$ cat config.mk
export PLATFORM = ihp-sg13g2
export DESIGN_NAME = serial_word_deserializer
export DESIGN_NICKNAME = d
export VERILOG_FILES = /design/src/rtl/serial_pkg.sv /design/src/rtl/gap_watchdog.sv /design/src/rtl/serial_word_deserializer.sv
export SDC_FILE = /design/constraint.sdc
export NUM_CORES = 1
export LEC_CHECK = 0
export BUFFER_PORTS_ARGS = -buffer_cell sg13g2_buf_1
export CORE_ASPECT_RATIO = 1.25
export CORE_MARGIN = 35
export CORE_UTILIZATION = 37
export CTS_BUF_LIST = sg13g2_buf_16
export CTS_CLUSTER_SIZE = 8
export DETAILED_ROUTE_END_ITERATION = 8
export GPL_TIMING_DRIVEN = 0
export PLACE_DENSITY_LB_ADDON = 0.15
export SKIP_CTS_REPAIR_TIMING = 1
export SLEW_MARGIN = 10
export SYNTH_ARGS = -nofsm -noshare
export SYNTH_HDL_FRONTEND = slang
export SYNTH_SLANG_ARGS = --single-unit
$ cat constraint.sdc
create_clock -name clk_i -period 1.1 [get_ports clk_i]
set_input_delay 0.165 -clock clk_i [delete_from_list [all_inputs] [get_ports clk_i]]
set_output_delay 0.165 -clock clk_i [all_outputs]
set_load 0.02 [all_outputs]
$ cat src/rtl/serial_pkg.sv
// Shared constants for the serial front end (deserializer and priority encoder).
// Holds the common data width and the deserializer's two state codes.
// No logic lives here.
package serial_pkg;

  localparam int DATA_WIDTH = 16;

  // Deserializer states: IDLE while no bits are held, COLLECT while a word is partial.
  localparam logic ST_IDLE    = 1'b0;
  localparam logic ST_COLLECT = 1'b1;

endpackage

$ cat src/rtl/gap_watchdog.sv
// Idle-gap watchdog: counts stalled cycles while a partial word is held.
// expire_o is combinational and fires when this edge would bring the idle count to GAP_TIMEOUT.
// The caller registers it into its own drop pulse. GAP_TIMEOUT=0 removes the counter entirely.
module gap_watchdog #(
  parameter int GAP_TIMEOUT = 8
) (
  input  logic clk_i,
  input  logic srst_i,
  input  logic active_i,
  input  logic kick_i,
  output logic expire_o
);

  if (GAP_TIMEOUT > 0) begin : g_wd
    localparam int ICW = $clog2(GAP_TIMEOUT + 1);
    localparam logic [ICW-1:0] IDLE_LAST = ICW'(GAP_TIMEOUT - 1);
    localparam logic [ICW-1:0] IDLE_MAX  = ICW'(GAP_TIMEOUT);

    logic [ICW-1:0] idle_q;
    logic [ICW-1:0] idle_d;
    logic           expire;

    // Next idle count: held at zero outside COLLECT or on any qualified bit, saturating otherwise.
    always_comb begin
      expire = active_i && !kick_i && (idle_q == IDLE_LAST);
      idle_d = idle_q;
      if (!active_i || kick_i || expire) begin
        idle_d = '0;
      end else if (idle_q != IDLE_MAX) begin
        idle_d = idle_q + 1'b1;
      end
    end

    // Idle counter register.
    always_ff @(posedge clk_i) begin
      if (srst_i) begin
        idle_q <= '0;
      end else begin
        idle_q <= idle_d;
      end
    end

    assign expire_o = expire;
  end else begin : g_off
    logic unused_wd;
    assign unused_wd = ^{clk_i, srst_i, active_i, kick_i};
    assign expire_o  = 1'b0;
  end

endmodule

$ cat src/rtl/serial_word_deserializer.sv
// Serial-to-parallel word assembler with a mid-word gap watchdog.
// A word appears on deser_data_o one clock after its last bit, with a one-cycle valid pulse.
// There is no backpressure: every qualified bit is consumed, and back-to-back words lose no bits.
module serial_word_deserializer
  import serial_pkg::*;
#(
  parameter int WIDTH       = DATA_WIDTH,
  parameter int LSB_FIRST   = 0,
  parameter int GAP_TIMEOUT = 8
) (
  input  logic             clk_i,
  input  logic             srst_i,
  input  logic             data_i,
  input  logic             data_val_i,
  output logic [WIDTH-1:0] deser_data_o,
  output logic             deser_data_val_o,
  output logic             drop_o
);

  localparam int CW = $clog2(WIDTH + 1);
  localparam logic [CW-1:0] LAST_BIT = CW'(WIDTH - 1);

  logic [CW-1:0]    cnt_q, cnt_d;
  logic [WIDTH-1:0] sr_q, sr_d;
  logic [WIDTH-1:0] data_q, data_d;
  logic             val_q, val_d;
  logic             drop_q, drop_d;
  logic [WIDTH-1:0] sr_shift;
  logic             state;
  logic             expire;

  // State is implied by the bit count: any held bit means a word is in progress.
  assign state = (cnt_q != '0) ? ST_COLLECT : ST_IDLE;

  // Shift register contents once the current data_i is included.
  if (LSB_FIRST != 0) begin : g_lsb
    assign sr_shift = {data_i, sr_q[WIDTH-1:1]};
  end else begin : g_msb
    assign sr_shift = {sr_q[WIDTH-2:0], data_i};
  end

  gap_watchdog #(
    .GAP_TIMEOUT (GAP_TIMEOUT)
  ) u_gap_watchdog (
    .clk_i    (clk_i),
    .srst_i   (srst_i),
    .active_i (state == ST_COLLECT),
    .kick_i   (data_val_i),
    .expire_o (expire)
  );

  // Next-state logic: data_i only enters the datapath on a qualified bit, so X on idle cycles is blocked.
  always_comb begin
    cnt_d  = cnt_q;
    sr_d   = sr_q;
    data_d = data_q;
    val_d  = 1'b0;
    drop_d = 1'b0;
    if (data_val_i) begin
      if (cnt_q == LAST_BIT) begin
        cnt_d  = '0;
        sr_d   = '0;
        data_d = sr_shift;
        val_d  = 1'b1;
      end else begin
        cnt_d = cnt_q + 1'b1;
        sr_d  = sr_shift;
      end
    end else if (expire) begin
      cnt_d  = '0;
      sr_d   = '0;
      drop_d = 1'b1;
    end
  end

  // State and output registers; reset discards a partial word silently.
  always_ff @(posedge clk_i) begin
    if (srst_i) begin
      cnt_q  <= '0;
      sr_q   <= '0;
      data_q <= '0;
      val_q  <= 1'b0;
      drop_q <= 1'b0;
    end else begin
      cnt_q  <= cnt_d;
      sr_q   <= sr_d;
      data_q <= data_d;
      val_q  <= val_d;
      drop_q <= drop_d;
    end
  end

  assign deser_data_o     = data_q;
  assign deser_data_val_o = val_q;
  assign drop_o           = drop_q;

endmodule

======== Word level (Yosys, flattened, before mapping) ========
Index checks and enable logic that the tools add are counted.
cells by class
  mux-type cells .......................... 9
  add/sub/neg operators ................... 2
  reductions and logical operators ........ 12
  bitwise gates (word level) .............. 1
  equality and inequality tests ........... 3
operators by type and width
  operator             number
  $mux 15              3
  $mux 5               3
  $reduce_or 2->1      3
  $add 5x1->5 const B  1
  $eq 5x4->1 const B   1
  $reduce_bool 5->1    1
  $add 4x1->4 const B  1
  $eq 4x3->1 const B   1
  $ne 4x4->1 const B   1
  $mux 1               3
  $logic_and 1x1->1    2
  $logic_not 1->1      2
  $logic_or 1x1->1     2
  $reduce_and 2->1     1
  $reduce_bool 2->1    1
  $not 1->1            1
word-level totals
  register bits after elaboration ......... 42
  bits of input ports ..................... 4
  output and inout bits ................... 18

======== Depth between registers and ports, before layout ========
Gate-level depths: netlist of run 1.
  word-level depth ........................ 6
  depth in mapped cells ................... 6
  gate-level depth less buffers ........... 4

======== By module ========
Synthesis of run 1 repeated with hierarchy kept, for this count alone.
unflattened totals
  cells, all modules ...................... 193
  area total of the unflattened synthesis .. 3,583.4 um^2
modules (own cells, without submodules)
  module                    cells each  area an instance (um^2)  instances  seq. area each (um^2)
  serial_word_deserializer  174         3,246.0                  1          1,861.6
  gap_watchdog              19          337.5                    1          196.0

======== Worst setup path after synthesis of run 1 ========
No wires, ideal clock.
  path kind ............................... register -> register
  start point ............................. register cnt_q[0]
  end point ............................... register data_q[13], in the netlist deser_data_o[13]
  period minus slack after synthesis ...... 0.945 ns
  stages on the path, launching flop included .. 7
  library setup time ...................... 0.130 ns
  path slack .............................. 0.155 ns
  buffers on the path ..................... 2
  required time ........................... 0.970 ns
  arrival time ............................ 0.814 ns
  cell sequence ........................... dfrbpq_1 -> and2_2 -> and4_1 -> buf_8 -> buf_16 -> nand2b_1 -> a21oi_2
on the way
  longest elaborated chain between the ends .. 2
ends and longest elaborated chain
  item                        RTL line                        RTL
  start: declaration          serial_word_deserializer.sv:23  logic [CW-1:0] cnt_q, cnt_d;
  start signal: assignment    serial_word_deserializer.sv:85  cnt_q <= cnt_d;
  $eq 5x4->1                  serial_word_deserializer.sv:60  if (cnt_q == LAST_BIT) begin
  $reduce_and 2->1 (no line)  n/a
  end signal: assignment      serial_word_deserializer.sv:87  data_q <= data_d;
  end: declaration            serial_word_deserializer.sv:25  logic [WIDTH-1:0] data_q, data_d;
No other way between the ends.
A chain may end at the register's enable or synchronous reset.

======== Worst setup path in the final report of run 1 ========
  start point ............................. register cnt_q[1]
  end point ............................... register data_q[11], in the netlist deser_data_o[11]
Same word-level chain as after synthesis.

==> metrics.csv, run 1 <==
stage,metric,value,unit
sta,slew_violations,0,
cts,cts_tree,built,
global_routing,grt_overflow,0,
final_layout,drive_gt1_frac,0.223,
floorplan,nWellTaps,0,
floorplan,dieArea,0.0289,mm^2
sta,clock.fmax,0.967,GHz
final_layout,multiInputGateArea,0.00136,mm^2
sta,hold_viol,0,
place,place_ws,-0.148,ns
synthesis,yosysSeqAreaShare,0.558,
place,dp.cells,268,
global_routing,grt_pass1_vias,1522,
floorplan,start_util,0.392,
floorplan,fp-row-count,28,
cts,cts-root-buf,buf_16,
sta,setup-violations-final,0,
synthesis,synth_largest_area_cell,dfrbpq_1,
cts,clock_sinks,42,
sta,fin_crit_sh,0.940,
setup_path,crit_type,reg -> reg,
setup_path,end_kind,flip-flop,
floorplan,die_w,159,um
cts,clk_path_buf_depth,2,
setup_path,r2r_cells,7,
synthesis,synthFlopType,dfrbpq_1,
drt,vias_per_cell,5.09,
cts,clkTransAtPathRegs,0.02,ns
synthesis,synth_area_leaders,"dfrbpq_1 (56%), a21oi_2 (7.1%), nand2_2 (4.7%), nand4_1 (4.7%), o21ai_1 (4.4%)",
run_status,status,"complete, no violations",
drt,drt_iter0_drc,53,
global_routing,grt_pass1_wl,9480,um
synthesis,netlist_area,0.00369,mm^2
synthesis,synth_most_common_cell,dfrbpq_1,
floorplan,io_pins,22,
place,io_buffer_count,21,
setup_path,arrival,1.07,ns
setup_path,cp-start-kind,flip-flop,
final_layout,nNetsFinal,291,
final_layout,n_antenna_cell,0,
power,power_density,816,mW/mm^2
drt,drt_pass1_iterations,4,
drt,drc,0,
synthesis,ys_warn_count,1,
global_routing,grtUsagemetal3,0.0472,
power,vdd_drop_max,11100,uV
final_layout,n_fill_cell,562,
power,leakagePower,314,nW
cts,numCtsBuffers,9,
power,p_total,3.91,mW
synthesis,syn_inst,194,
sta,worst_slew_margin_rel,0.901,
sta,rsz0062_at_grt,no,
place,routabilityCongestion,0.484,
drt,wire_per_inst,20.0,um
synthesis,synth_cell_types,28,
final_layout,stdcell_area,0.00478,mm^2
floorplan,core,0.00940,mm^2
place,placed_cell_area,0.00423,mm^2
global_routing,busiest_layer,Metal2,
sta,clock_skew,0.00490,ns
final_layout,area_growth,29.7,%
synthesis,ys_top_cells_by_count,"dfrbpq_1 (42), a21oi_2 (18), o21ai_1 (18)",
global_routing,grt_max_degree,9,
synthesis,synth-seq-cells,42,
flow_run,max_cap_violations,0,
floorplan,die_h,182,um
place,dpl.hpwl,4470,um
global_routing,grtUsagemetal2,0.0733,
drt,drt-total-wl,5830,um
cts,clock_latency,0.16,ns
drt,vias,1480,
synthesis,synth_top_area_frac,0.558,
worst_hold_path,min_path_cells,3,
setup_path,cp_max_fo,8,
worst_hold_path,hp-class,in -> reg,
sta,fin_ws,0.0655,ns
sta,worst_slew_pin_slew,0.247,ns
drt,ant_nets,0,
sta,drv_fanout,0,
setup_path,cp_data_required_time,1.13,ns
global_routing,antenna_found_initial,0,
final_layout,final_cells,291,
global_routing,grtUsageTotal,0.0294,
sta,period_needed,1.03,ns
global_routing,use_metal4,0,
final_layout,area.sequential,0.00206,mm^2
cts,htreeDepth,3,
synthesis,synth.avg_cell_area,19.0,um^2
[worst paths after layout]
| path | from | to | slack, ns |
|---|---|---|---|
| worst min register to register | u_gap_watchdog.g_wd.idle_q[3] | u_gap_watchdog.g_wd.idle_q[3] | 0.29 |
| worst max-delay path | cnt_q[1] | deser_data_o[11] | 0.07 |
| worst min-delay path | data_i | deser_data_o[0] | 0.19 |
| worst max register to register | cnt_q[1] | deser_data_o[11] | 0.07 |
[logic make-up after synthesis]
| logic type | count (synthesis) | share of synthesized area |
|---|---|---|
| and+or+nand+nor | 88 | 0.230 |
| DFF | 42 | 0.558 |
| other | 1 | 0.00197 |
| buffers and inverters | 18 | 0.0703 |
| xor gates and xnor gates | 2 | 0.00787 |
| AOI/OAI and AO/OA | 43 | 0.132 |
[area by class of cell]
class | count | area share
buffer | 14 | 0.0485
clock buffer | 9 | 0.0853
clock inverter | 6 | 0.00683
inverter | 4 | 0.00569
multi-input combinational | 133 | 0.285
sequential | 42 | 0.431
tie | 42 | 0.0637
timing repair buffer | 41 | 0.0736
[layer usage]
layer | wire length [um] | share of wire
Metal3 | 2570 | 0.44
Metal4 | 62 | 0.011
Metal2 | 3200 | 0.55
Metal5 | 0 | 0
[layout by cell type (no fill, tap or decap), types with 3 or more instances in the layout]
cell type and instances:
a21oi_1 7, a21oi_2 18, buf_1 41, buf_16 11, buf_2 6, buf_8 6
dfrbpq_1 39, dfrbpq_2 3, inv_1 9, nand2_1 17, nand2_2 16, nand2b_1 16
nand3_1 3, nand4_1 16, nor2_1 7, nor3_1 3, o21ai_1 18, tiehi 42
[power by group]
part	switching (mW)	total, mW	internal [mW]
Clock	0.507	1.71	1.20
Combinational	0.0703	0.100	0.0299
Sequential	0.00774	2.09	2.09
Total	0.585	3.91	3.32
[flip-flops by register name, summed over array words and instances, names as in the netlist]
register                    count
sr_q                           15
drop_o                          1
deser_data_o                   16
u_gap_watchdog.g_wd.idle_q      4
deser_data_val_o                1
cnt_q                           5
[stage by stage]
stage,hold WS [ns],util,setup TNS [ns]
2_1_floorplan,0.264,-,0
3_3_place_gp,0.284,0.440,0
3_5_place_dp,0.284,0.450,-2.97
4_1_cts,0.175,0.497,-2.69
5_1_grt,0.191,0.509,0
6_report,0.193,0.509,0
[critical path, cell delays in order (launching register included)]
cell      delay [ns]
dfrbpq_2        0.20
and2_2          0.13
and4_1          0.19
buf_8           0.10
buf_8           0.07
buf_8           0.07
nand2b_1        0.08
a21oi_2         0.06
(Power assumes the default switching activity.)
==> run 2, diff against run 1 <==
--- a/config.mk
+++ b/config.mk
@@ -5,14 +5,16 @@
 export SDC_FILE = /design/constraint.sdc
 export NUM_CORES = 1
 export LEC_CHECK = 0
+export ABC_CLOCK_PERIOD_IN_PS = 1100
 export BUFFER_PORTS_ARGS = -buffer_cell sg13g2_buf_1
 export CORE_ASPECT_RATIO = 1.25
 export CORE_MARGIN = 35
-export CORE_UTILIZATION = 37
+export CORE_UTILIZATION = 58
 export CTS_BUF_LIST = sg13g2_buf_16
 export CTS_CLUSTER_SIZE = 8
 export DETAILED_ROUTE_END_ITERATION = 8
 export GPL_TIMING_DRIVEN = 0
+export MAX_ROUTING_LAYER = Metal4
 export PLACE_DENSITY_LB_ADDON = 0.15
 export SKIP_CTS_REPAIR_TIMING = 1
 export SLEW_MARGIN = 10
==> run 2 against run 1 <==
Utilization increased by 31 points. Sequential share of layout area decreased by 0.58 points. Clock power about the same. Hold slack improved by 0.0057 ns. Clock-buffer cell count unchanged. Final cell count increased by 1.0%. Fmax decreased by 4.1%. Sequential power about the same.
==> metrics.csv, run 2 (same netlist as run 1, synthesis figures left out) <==
stage,metric,value,unit,change
drt,drt_iter0_drc,119,,+120%
final_layout,stdcell_area,0.00485,mm^2,+1.4%
final_layout,n_antenna_cell,0,,unchanged
place,dpl.hpwl,4970,um,+11%
power,power_density,803,mW/mm^2,-1.6%
drt,vias_per_cell,5.64,,+11%
power,combPwrFrac,0.029,,+0.003
floorplan,die_h,159,um,-12%
run_status,status,"complete, no violations",,
floorplan,fp-row-count,22,,-21%
sta,drv_fanout,0,,unchanged
sta,clock.fmax,0.927,GHz,-4.1%
place,placed_cell_area,0.00423,mm^2,unchanged
setup_path,cpMaxStageDelayCell,buf_1,,
floorplan,nWellTaps,0,,unchanged
power,vdd_drop_max,6230,uV,-44%
final_layout,largest_reg_flops,16,,unchanged
drt,drt_pass1_iterations,4,,unchanged
place,io_buffer_count,21,,unchanged
global_routing,grt_pass1_vias,1585,,+4.1%
drt,ant_nets,0,,unchanged
setup_path,cp_max_fo,8,,unchanged
flow_run,max_cap_violations,0,,unchanged
floorplan,dieArea,0.0225,mm^2,-22%
sta,worst_slew_margin_rel,0.901,,about the same
drt,drc,0,,unchanged
setup_path,cp_top_family,buffers and inverters,,
cts,clk_path_buf_depth,2,,unchanged
power,leakagePower,106,nW,-66%
final_layout,drive_gt1_frac,0.221,,-0.00228
sta,hold_viol,0,,unchanged
cts,htreeDepth,3,,unchanged
setup_path,cp-start-kind,primary input,,
setup_path,end_kind,flip-flop,,
cts,numCtsBuffers,9,,unchanged
final_layout,final_cell_mix,"buf_1 (44), tiehi (42), dfrbpq_1 (39)",,
sta,period_needed,1.08,ns,+0.0440 ns
drt,drt-total-wl,6850,um,+17%
global_routing,grt_overflow,0,,unchanged
final_layout,nNetsFinal,294,,+1.0%
setup_path,crit_type,in -> reg,,
sta,slew_violations,0,,unchanged
power,swShare,0.147,,-0.00285
worst_hold_path,hp-class,in -> reg,,
sta,setup-violations-final,0,,unchanged
final_layout,area_growth,31.5,%,
power,power_frac_seq,0.538,,+0.002
place,place_ws,-0.205,ns,-0.0567 ns
final_layout,layout_commonest_cell,buf_1,,
cts,cts-root-buf,buf_16,,
global_routing,grtUsageTotal,0.0544,,+0.0250
power,p_sw,0.572,mW,-2.2%
global_routing,antenna_found_initial,0,,unchanged
sta,fin_crit_sh,0.980,,+0.0400
cts,clock_latency,0.16,ns,about the same
sta,fin_ws,0.0215,ns,-0.0440 ns
place,routabilityCongestion,0.625,,+29%
floorplan,die_w,141,um,-11%
cts,clkTransAtPathRegs,0.02,ns,about the same
drt,vias,1658,,+12%
setup_path,path_cells,buf_1 -> buf_1 -> buf_2 -> buf_1 -> buf_1 -> nand4_1 -> o21ai_1,,
setup_path,cp_num_buf_inv,5,,+2
setup_path,arrival,1.11,ns,+0.04 ns
power,p_total,3.89,mW,-0.27%
floorplan,core,0.00591,mm^2,-37%
floorplan,io_pins,22,,unchanged
global_routing,grt_max_degree,9,,unchanged
setup_path,cp_common_cell,buf_1,,
power,p_int,3.32,mW,about the same
drt,wire_per_inst,23.3,um,+16%
power,p_clk_frac,0.434,,-0.004
global_routing,grt_pass1_wl,10100,um,+6.4%
sta,clock_skew,0.00196,ns,-0.00293 ns
sta,worst_slew_pin_slew,0.249,ns,+0.00178 ns
setup_path,max_stage_delay,0.18,ns,-0.02 ns
cts,clock_sinks,42,,unchanged
floorplan,start_util,0.624,,+0.232
setup_path,cp_data_required_time,1.13,ns,about the same
cts,cts_tree,built,,
run 2: changes by cell type in the layout (fill, tap and decap cells not counted), sizes merged:
| cell | previous run | this run |
|---|---|---|
| buf | 64 | 67 |
run 2: metrics by stage:
stage / hold WS (ns) / utilization / instances / setup TNS, ns
2_1_floorplan: 0.264 / - / 235 / 0
3_3_place_gp: 0.280 / 0.701 / 256 / 0
3_5_place_dp: 0.286 / 0.715 / 268 / -3.75
4_1_cts: 0.188 / 0.790 / 283 / -3.41
5_1_grt: 0.213 / 0.821 / 294 / -0.0797
6_report: 0.199 / 0.821 / 294 / 0
run 2: worst register-to-register path, delay by kind of cell, from the launching register on:
| family | cells | stage delay, ns |
|---|---|---|
| simple gates | 3 | 0.41 |
| buf+inv | 3 | 0.26 |
| compound gates | 1 | 0.07 |
| flops | 1 | 0.20 |
run 2: per-layer routing:
| metal | part of all wire | GRT usage | routed length, um | up-vias |
|---|---|---|---|---|
| Metal2 | 0.55 | 0.105 | 3750 | 746 |
| Metal3 | 0.40 | 0.0577 | 2710 | 59 |
| Metal4 | 0.057 | 0 | 388 | 0 |
| Metal1 | - | - | - | 853 |
| Metal5 | 0 | - | 0 | - |
run 2: layout make-up:
cell class              count  area (um^2)
tie cells                  42          305
flip-flops and latches     42         2060
repair buffers             44          396
multi-input cells         133         1360
plain buffers              14          254
clock inverters             6         32.7
fillers                   219         1060
clock buffers               9          408
inverters                   4         27.2
run 2: path summary, 6_finish.rpt:
| check | slack [ns] | depth (start not counted) | from | endpoint |
|---|---|---|---|---|
| setup / recovery | 0.02 | 7 | data_val_i | sr_q[6] |
| hold / removal | 0.20 | 3 | data_i | deser_data_o[0] |
| setup reg to reg | 0.04 | 7 | cnt_q[1] | deser_data_o[7] |
| hold reg to reg | 0.29 | 2 | sr_q[14] | deser_data_o[15] |
run 2: power groups by stage:
stage          Sequential, mW  Clock, mW  Combinational (mW)
5_1_grt                  2.09       1.76               0.121
3_5_place_dp             2.11          0              0.0925
6_report                 2.09       1.69               0.111
4_1_cts                  2.09       1.70              0.0932
2_1_floorplan            2.11          0              0.0663
3_3_place_gp             2.11          0              0.0832
==> run 3, diff against run 2 <==
--- a/config.mk
+++ b/config.mk
@@ -14,7 +14,6 @@
 export CTS_CLUSTER_SIZE = 8
 export DETAILED_ROUTE_END_ITERATION = 8
 export GPL_TIMING_DRIVEN = 0
-export MAX_ROUTING_LAYER = Metal4
 export PLACE_DENSITY_LB_ADDON = 0.15
 export SKIP_CTS_REPAIR_TIMING = 1
 export SLEW_MARGIN = 10
==> run 3 against run 2 <==
Clock power barely moved. Combinational power barely moved. Hold slack improved by 0.0022 ns. Fmax rose by 1.4%. Total power barely moved. Sequential cell count did not move. First-iteration DRC count fell by 10%.
==> metrics.csv, run 3 (same netlist as run 1, synthesis figures left out) <==
stage,metric,value,unit,change
cts,clock_sinks,42,,unchanged
place,routabilityCongestion,0.506,,-19%
place,placed_cell_area,0.00423,mm^2,unchanged
setup_path,timing.rr.end,deser_data_o[7],,
power,power_density,803,mW/mm^2,about the same
sta,slew_violations,0,,unchanged
setup_path,max_stage_delay,0.20,ns,+0.02 ns
run_status,status,"complete, no violations",,
setup_path,cp_common_cell,buf_8,,
setup_path,cpMaxStageDelayCell,dfrbpq_2,,
floorplan,start_util,0.624,,unchanged
power,p_int,3.32,mW,about the same
power,p_total,3.89,mW,about the same
global_routing,grt_pass1_vias,1574,,-0.69%
power,combPwrFrac,0.028,,about the same
worst_hold_path,hold-path-endpoint,deser_data_o[0],,
drt,ant_nets,0,,unchanged
drt,drt_iter0_drc,107,,-10%
cts,htreeDepth,3,,unchanged
power,power_frac_seq,0.538,,about the same
sta,hold_ws,0.201,ns,+0.00219 ns
floorplan,fp-row-count,22,,unchanged
setup_path,cp_data_required_time,1.14,ns,about the same
sta,worst_slew_pin_slew,0.248,ns,-0.00117 ns
sta,setup-violations-final,0,,unchanged
sta,clock_skew,0.00251,ns,+0.000543 ns
global_routing,grt_max_degree,9,,unchanged
floorplan,io_pins,22,,unchanged
final_layout,stdcell_area,0.00485,mm^2,unchanged
sta,hold_viol,0,,unchanged
cts,cts-root-buf,buf_16,,
cts,cts_tree,built,,
drt,drt-total-wl,6870,um,+0.35%
worst_hold_path,hp-class,in -> reg,,
sta,period_needed,1.06,ns,-0.0148 ns
power,p_sw,0.570,mW,-0.27%
drt,wire_per_inst,23.4,um,+0.35%
power,vdd_drop_max,6210,uV,-0.31%
final_layout,nNetsFinal,294,,unchanged
global_routing,busiest_layer,Metal2,,
power,swShare,0.147,,-0.000332
final_layout,layout_commonest_cell,buf_1,,
drt,drt_pass1_iterations,4,,unchanged
final_layout,drive_gt1_frac,0.221,,unchanged
setup_path,timing.reg2reg.setup_slack,0.04,ns,about the same
setup_path,crit_type,reg -> reg,,
final_layout,area_growth,31.5,%,unchanged
drt,drc,0,,unchanged
place,io_buffer_count,21,,unchanged
power,leakagePower,106,nW,unchanged
setup_path,path_cells,and2_2 -> and4_1 -> buf_8 -> buf_16 -> buf_8 -> nand2b_1 -> a21oi_2,,
floorplan,dieArea,0.0225,mm^2,unchanged
final_layout,final_cell_mix,"buf_1 (44), tiehi (42), dfrbpq_1 (39)",,
power,p_clk_frac,0.433,,about the same
cts,clk_path_buf_depth,2,,unchanged
final_layout,n_antenna_cell,0,,unchanged
drt,vias_per_cell,5.68,,+0.78%
sta,worst_slew_margin_rel,0.901,,about the same
final_layout,final_cells,294,,unchanged
worst_hold_path,min_path_cells,3,,unchanged
global_routing,antenna_found_initial,0,,unchanged
floorplan,die_w,141,um,unchanged
place,dp.cells,268,,unchanged
final_layout,largest_reg_flops,16,,unchanged
cts,numCtsBuffers,9,,unchanged
global_routing,grtUsagemetal2,0.104,,-0.000388
floorplan,nWellTaps,0,,unchanged
floorplan,die_h,159,um,unchanged
final_layout,final_core_util,0.821,,unchanged
global_routing,grtUsageTotal,0.0395,,-0.0149
global_routing,grtUsagemetal3,0.0579,,+0.000158
worst_hold_path,hold_start,data_i,,
flow_run,max_cap_violations,0,,unchanged
cts,clock_latency,0.16,ns,about the same
setup_path,cp_max_fo,8,,unchanged
global_routing,grt_overflow,0,,unchanged
setup_path,arrival,1.10,ns,about the same
setup_path,reg2reg_from,cnt_q[1],,
global_routing,grt_pass1_wl,10000,um,-0.64%
sta,drv_fanout,0,,unchanged
cts,clkTransAtPathRegs,0.02,ns,about the same
final_layout,n_fill_cell,219,,unchanged
sta,clock.fmax,0.940,GHz,+1.4%
global_routing,use_metal4,0,,unchanged
floorplan,core,0.00591,mm^2,unchanged
place,dpl.hpwl,4970,um,unchanged
setup_path,cp-start-kind,flip-flop,,
sta,fin_crit_sh,0.967,,-0.0135
setup_path,r2r_cells,7,,unchanged
setup_path,end_kind,flip-flop,,
drt,vias,1671,,+0.78%
==> run 3: how the worst max path moves through the flow <==
stage / start / endpoint / slack [ns] / depth (start not counted)
after global placement: data_val_i / sr_q[8] / 0.04 / 5
final: cnt_q[1] / deser_data_o[7] / 0.04 / 7
after detailed placement: cnt_q[0] / deser_data_o[15] / -0.21 / 7
after floorplan: cnt_q[0] / deser_data_o[13] / 0.16 / 6
after CTS: cnt_q[0] / deser_data_o[15] / -0.21 / 7
after global routing: data_val_i / sr_q[6] / -0.02 / 7
==> run 3: final cells by class <==
type | count | area (um^2) | share of cell area
buffer | 14 | 254 | 0.0524
clock buffer | 9 | 408 | 0.0842
clock inverter | 6 | 32.7 | 0.00673
inverter | 4 | 27.2 | 0.00561
multi-input combinational | 133 | 1360 | 0.281
sequential | 42 | 2060 | 0.425
tie | 42 | 305 | 0.0629
timing repair buffer | 44 | 396 | 0.0816
==> run 3: power by group through the flow <==
stage	Clock, mW	Sequential [mW]	Combinational, mW
6_report	1.69	2.09	0.111
5_1_grt	1.76	2.09	0.121
4_1_cts	1.70	2.09	0.0932
3_5_place_dp	0	2.11	0.0925
3_3_place_gp	0	2.11	0.0832
2_1_floorplan	0	2.11	0.0663
==> run 3: through the flow <==
stage / worst slack, ns / TNS (ns)
finish: 0.0364 / 0
global route: -0.0205 / -0.0840
CTS: -0.210 / -3.41
detailed placement: -0.205 / -3.75
global placement: 0.0441 / 0
floorplan: 0.155 / 0
==> run 3: layer usage <==
metal | wire (um) | up-vias
Metal1 | - | 854
Metal2 | 3800 | 756
Metal3 | 2730 | 61
Metal4 | 345 | 0
Metal5 | 0 | -
==> run 3: worst max-delay path, delay by kind of cell (launching register included) <==
family                 cells  cell delay, ns
AND/OR/NAND/NOR            3            0.41
AO/OA/AOI/OAI              1            0.07
buffers and inverters      3            0.26
flip-flops                 1            0.20
